==> src/rtl/outbuff_div.sv <==
// Glitch-free power-of-two clock divider feeding the output/trigger buffer driver.
// Define OUTBUFF_DIV_PCNT_EN to enable the completed-period counter on pcnt_o.
module outbuff_div #(
    parameter int unsigned Nbits     = 3,
    parameter int unsigned Pcnt_bits = 16
) (
    input  logic                 clk_i,
    input  logic                 rstb_i,
    input  logic                 en_i,
    input  logic [Nbits-1:0]     ndiv_i,
    output logic                 clk_out_o,
    output logic                 running_o,
    output logic                 pending_o,
    output logic [Nbits-1:0]     ndiv_act_o,
    output logic [Pcnt_bits-1:0] pcnt_o
);

    localparam int unsigned CntW = 1 << Nbits;

    typedef enum logic {StOff, StRun} state_e;

    state_e            state_q;
    logic [CntW-1:0]   cnt_q;
    logic [Nbits-1:0]  ndiv_act_q;
    logic              clk_out_q;
    logic [CntW-1:0]   half_m1;
    logic              at_toggle;
    logic              at_boundary;

    assign half_m1     = (CntW'(1) << ndiv_act_q) - CntW'(1);
    assign at_toggle   = (state_q == StRun) && (cnt_q == half_m1);
    // Config changes only land on the falling toggle, so no runt phase is ever emitted.
    assign at_boundary = at_toggle && clk_out_q;

    always_ff @(posedge clk_i) begin
        if (!rstb_i) begin
            state_q    <= StOff;
            cnt_q      <= '0;
            ndiv_act_q <= '0;
            clk_out_q  <= 1'b0;
        end else begin
            unique case (state_q)
                StOff: begin
                    cnt_q     <= '0;
                    clk_out_q <= 1'b0;
                    if (en_i) begin
                        state_q    <= StRun;
                        ndiv_act_q <= ndiv_i;
                    end
                end
                StRun: begin
                    if (at_toggle) begin
                        cnt_q     <= '0;
                        clk_out_q <= ~clk_out_q;
                        if (clk_out_q) begin
                            ndiv_act_q <= ndiv_i;
                            if (!en_i) begin
                                state_q <= StOff;
                            end
                        end
                    end else begin
                        cnt_q <= cnt_q + CntW'(1);
                    end
                end
                default: state_q <= StOff;
            endcase
        end
    end

`ifdef OUTBUFF_DIV_PCNT_EN
    logic [Pcnt_bits-1:0] pcnt_q;

    always_ff @(posedge clk_i) begin
        if (!rstb_i) begin
            pcnt_q <= '0;
        end else if (at_boundary) begin
            pcnt_q <= pcnt_q + Pcnt_bits'(1);
        end
    end

    assign pcnt_o = pcnt_q;
`else
    assign pcnt_o = '0;
`endif

    assign clk_out_o  = clk_out_q;
    assign running_o  = (state_q == StRun);
    assign ndiv_act_o = ndiv_act_q;
    assign pending_o  = (en_i != running_o) | (ndiv_i != ndiv_act_q);

endmodule

==> config.mk <==
export PLATFORM = ihp-sg13g2
export DESIGN_NAME = outbuff_div
export DESIGN_NICKNAME = d
export VERILOG_FILES = /design/src/rtl/outbuff_div.sv
export SDC_FILE = /design/constraint.sdc
export NUM_CORES = 1
export LEC_CHECK = 0
export BUFFER_PORTS_ARGS = -buffer_cell sg13g2_buf_2
export CAP_MARGIN = 20
export CORE_MARGIN = 17
export CORE_UTILIZATION = 28
export CTS_BUF_LIST = sg13g2_buf_8
export CTS_CLUSTER_SIZE = 8
export DETAILED_ROUTE_END_ITERATION = 7
export PLACE_DENSITY_LB_ADDON = 0.25
export REMOVE_ABC_BUFFERS = 1
export SYNTH_ARGS = -nofsm -noshare
export SYNTH_HDL_FRONTEND = slang
export SYNTH_SLANG_ARGS = --single-unit
==> constraint.sdc <==
create_clock -name clk_i -period 1.5 [get_ports clk_i]
set_clock_uncertainty 0.15 [all_clocks]
set_input_delay 0.15 -clock clk_i [delete_from_list [all_inputs] [get_ports clk_i]]
set_output_delay 0.15 -clock clk_i [all_outputs]
set_load 0.005 [all_outputs]
; After elaboration in Yosys (flattened, before gate mapping)
; Cells that the tools add are included.
; W data, S select, Z words.
[word_totals]
ramBits = 0
register_bits = 13
latchBits = 0
n_memories = 0
in_bits = 6
mem_bits_ro = 0
wordCells = 30
output_inout_bits = 22
[classes]
multipliers = 0
eq_ne = 6
n_div = 0
shift = 1
addsub = 2
n_bitwise = 3
order_cmp = 0
muxes = 12
n_reduce_logical = 2
[op_table]
columns = op, count
row1 = $pmux W8 S2, 1
row2 = $mux W3, 3
row3 = $add A8 B1 Y8 const B, 1
row4 = $eq A8 B8 Y1, 1
row5 = $mux W8, 1
row6 = $shl A1 B3 Y8 const A, 1
row7 = $sub A8 B2 Y8 const B, 1
row8 = $pmux W3 S2, 1
row9 = $mux W1, 4
row10 = $ne A2 B1 Y1 const B, 2
row11 = $pmux W1 S2, 2
row12 = $ne A3 B3 Y1, 1
row13 = $reduce_and A3 Y1, 1
row14 = $ne A2 B2 Y1 const B, 1
row15 = $not A1 Y1, 2
row16 = $logic_and A1 B1 Y1, 1
row17 = $ne A1 B1 Y1, 1
row18 = $or A1 B1 Y1, 1

; Logic depth before layout (Yosys ltp)
[logic_depth]
ltp_word = 6
ltp_mapped = 7
mapped_depth_nobuf = 6

; Least setup slack after synthesis
; Ideal clock, no wire load.
[synth_path]
kind = reg2reg
startpoint = register cnt_q[6]
endpoint = register ndiv_act_q[0], in the netlist ndiv_act_o[0]
t_required_ns = 1.228
period_less_slack_ns = 1.372
arrival_time_ns = 1.100
stages_incl_launch_ff = 8
setup_time_ns = 0.122
slack_ns = 0.128
n_path_buf = 1
path_cell_list = dfrbpq_1 -> or2_1 -> nor4_2 -> and2_1 -> nor2_1 -> nor4_2 -> buf_8 -> mux2_1
[synth_between]
elab_chain_len = 4
[synth_rtl]
columns = item, line_no
row1 = from (decl), 23  ; logic [CntW-1:0] cnt_q;
row2 = from (signal assigned), 62  ; cnt_q <= cnt_q + CntW'(1);
row3 = $eq A8 B8 Y1, 31  ; assign at_toggle = (state_q == StRun) && (cnt_q == half_m1);
row4 = $logic_and A1 B1 Y1, 31
row5 = $ne A2 B1 Y1 (no line), n/a
row6 = $reduce_and A3 Y1 (no line), n/a
row7 = to (signal assigned), 48  ; ndiv_act_q <= ndiv_i;
row8 = to (signal assigned), 56  ; ndiv_act_q <= ndiv_i;
row9 = to (decl), 24  ; logic [Nbits-1:0] ndiv_act_q;
; No other way between the ends.
; A chain may end at the register's enable or synchronous reset.

; Final worst setup path
[layout_path]
startpoint = register cnt_q[5]
endpoint = register cnt_q[5]
[layout_between]
elab_chain_len = 4
word_cells_on_any_way = 5
classes_between = add/sub (1) / eq/ne (1) / mux (2) / reduce/logical (1)
[layout_rtl]
columns = item, line_no
row1 = "parallel branches: the longest is 2 deep, another holds $add A8 B1 Y8", n/a
row2 = $mux W8 *, 52  ; if (at_toggle) begin
row3 = $pmux W8 S2 *, 42  ; unique case (state_q)
; Every way passes the cells marked *.

==> metrics.md <==
| Metric | Value |
|---|---|
| Final Max Tran Viols | `0` |
| Number of DRC markers in iteration 0 | `20` |
| Fin crit period | `1.403 ns` |
| DR pass1 iterations | `4` |
| Rel. slew slack | `0.9368` |
| Core ar. | `5447 um2` |
| Seq/Total Area, Yosys | `0.3909` |
| Vias per cell | `between 5 and 6` |
| CP Max Fanout | `8` |
| Placed Instances | `138` |
| HPWL after DPL | `about 2300 um` |
| Final WL | `between 2000 and 3000 um` |
| Total track usage | `0.03413` |
| Fmax | `712.5 MHz` |
| Die area | `between 10000 and 15000 um2` |
| Pint | `0.9117 mW` |
| Hold Path Class | `primary input to register` |
| Mapped Cells | `107` |
| RSZ-0062 raised after global routing | `no` |
| Worst skew pair latency | `0.13 ns` |
| Status | `completed` |
| Finished Layout Cells | `142` |
| CP Capture Type | `register` |
| GRT overflow | `0` |
| Max-fanout violation count | `0` |
| Final Hold Vio Count | `0` |
| Setup ws final | `0.09652 ns` |
| Final Util | `0.3541` |
| Max-cap violations | `0` |
| Initial Util | `0.2991` |
| Worst Path Arrival | `roughly 1.3 ns` |
| Setup violators final | `0` |
| DRC | `0` |
| Synthesized area | `about 1600 um2` |
| Largest net degree at the start of global routing | `9` |
| Register bit total from synthesis | `13` |
| Leak | `between 200 and 250 nW` |
| CTS max path bufs | `2` |
| Placed Area | `approximately 1900 um2` |
| First-pass GRT wire length | `around 4700 um` |
| Synth Warn # | `1` |
| Final Cycle Share | `0.9357` |
| Sink Count | `13` |
| Layout area overhead | `18.37%` |
| Clk pwr share | `0.190` |
| Setup crit start kind | `register` |
| Final Power | `between 1 and 1.5 mW` |
| Worst Path Required | `1.35 ns` |
| Initial antenna violation count | `0` |
| Share of power burned in registers | `0.468` |
| Post-route cell area | `1929 um2` |
| Setup_tns | `0 ns` |
| Comb pwr share | `0.342` |
| Rows | `19` |
| Antenna diodes | `0` |
| Clk root buf | `buf_8` |
| GPL Wtd Cong | `around 0.52` |
| H-tree depth | `1` |
| CTS Buf Count | `3` |
| Vias in the first global route | `765` |
| FILL cells | `373` |
| Power per cell area | `around 640 nW/um2` |
| Maximum VDD drop | `1.899 mV` |
| Mean Syn Cell Area | `around 15 um2` |
| Sw frac | `0.2626` |
| Die Wd | `between 100 and 150 um` |
| Setup slack at placement | `0.05171 ns` |
| Die Ht | `about 110 um` |
| Nets | `roughly 150` |
| Tap Count | `0` |
| CTS tree | `built` |
| Wire per inst | `20.07 um` |
| Final ANT Viol Nets | `0` |
| Port Buffers | `11` |
| Vias | `~710` |
| Psw | `0.3247 mW` |
| Share of layout cells above drive strength 1 | `0.1479` |
| Post-synthesis cell type count | `24` |
| Worst-path clk slew | `0.03 ns` |
| Setup Crit Path Kind | `register to register` |
| Io pins | `28` |
| Worst-Margin Slew | `0.1585 ns` |
| Hold slack | `roughly 0.11 ns` |
-- cell type report --
cell class / instances / area (um2) / share of cell area
multi-input cells: 73 / 816.5 / 0.4233
flip-flops and latches: 13 / 636.9 / 0.3302
tie cells: 29 / 210.5 / 0.1091
repair buffers: 22 / 181.4 / 0.09407
clock buffers: 3 / 70.76 / 0.03669
inverters: 1 / 7.258 / 0.003763
clock inverters: 1 / 5.443 / 0.002822
-- metal layers --
metal	vias up	global-route usage	wire [um]
Metal1	400	-	-
Metal2	305	0.08951	1593
Metal3	8	0.05186	1239
Metal4	0	0	17
Metal5	-	0	0
-- synthesized netlist by cell type, drive strengths merged --
cell | instances | area share
buf | 18 | 0.095
dfrbpq | 13 | 0.39
nor3 | 11 | 0.061
nand2 | 9 | 0.040
mux2 | 8 | 0.092
and2 | 7 | 0.039
xnor2 | 7 | 0.062
a21oi | 6 | 0.033
o21ai | 6 | 0.033
xor2 | 4 | 0.036
nor2 | 3 | 0.013
nor2b | 3 | 0.017
and3 | 2 | 0.016
nor4 | 2 | 0.027
or2 | 2 | 0.011
a21o | 1 | 0.0078
inv | 1 | 0.0045
nand3 | 1 | 0.0056
nand4 | 1 | 0.0067
tiehi | 1 | 0.0045
tielo | 1 | 0.0045
-- worst max-delay path, stage by stage, from the launching register on --
cell      delay (ns)
dfrbpq_1        0.17
or2_1           0.13
nor4_2          0.11
and2_1          0.13
nor2_1          0.05
nor4_2          0.14
buf_1           0.19
buf_2           0.16
nor3_1          0.06
-- power by group through the flow --
stage | clock, mW | sequential, mW | combinational (mW)
after global routing | 0.252 | 0.586 | 0.475
after CTS | 0.242 | 0.581 | 0.421
after floorplan | 0 | 0.583 | 0.278
after global placement | 0 | 0.583 | 0.413
final | 0.235 | 0.579 | 0.423
after detailed placement | 0 | 0.585 | 0.417
-- what timing repair did --
action                     in CTS  in global routing
gates resized for setup         0                  1
setup buffers                   0                  0
setup endpoints to repair       0                  8
hold buffers                    0                  0
-- worst paths after layout --
| kind | endpoint | from | slack, ns | cells past startpoint |
|---|---|---|---|---|
| worst max-delay path | cnt_q[5]$_SDFF_PP0_ | cnt_q[5]$_SDFF_PP0_ | 0.1 | 8 |
| worst min register to register | cnt_q[7]$_SDFF_PP0_ | cnt_q[7]$_SDFF_PP0_ | 0.20 | 2 |
| worst max register to register | cnt_q[5]$_SDFF_PP0_ | cnt_q[5]$_SDFF_PP0_ | 0.1 | 8 |
| worst min-delay path | running_o$_SDFF_PN0_ | en_i | 0.11 | 3 |
-- registers in the layout (all words and copies together) (netlist names) --
signal,count
running_o,1
clk_out_o,1
ndiv_act_o,3
cnt_q,8
-- cells in the final DEF, fill, tap and decap left out, types with 6 or more instances in the layout --
cell / netlist / final
and2_1: 7 / 7
buf_1: 16 / 10
buf_2: 0 / 12
xnor2_1: 7 / 7
tielo: 1 / 16
tiehi: 1 / 13
nand2_1: 9 / 9
dfrbpq_1: 13 / 13
a21oi_1: 6 / 6
nor3_1: 11 / 11
o21ai_1: 6 / 6
-- logic make-up after synthesis --
logic type      synth area share
xor+xnor                 0.09800
mux                      0.09243
simple gates              0.2361
other cells             0.008909
compound gates           0.07461
flops                     0.3909
buf+inv                  0.09911
Power figures use the tool's default switching activity.
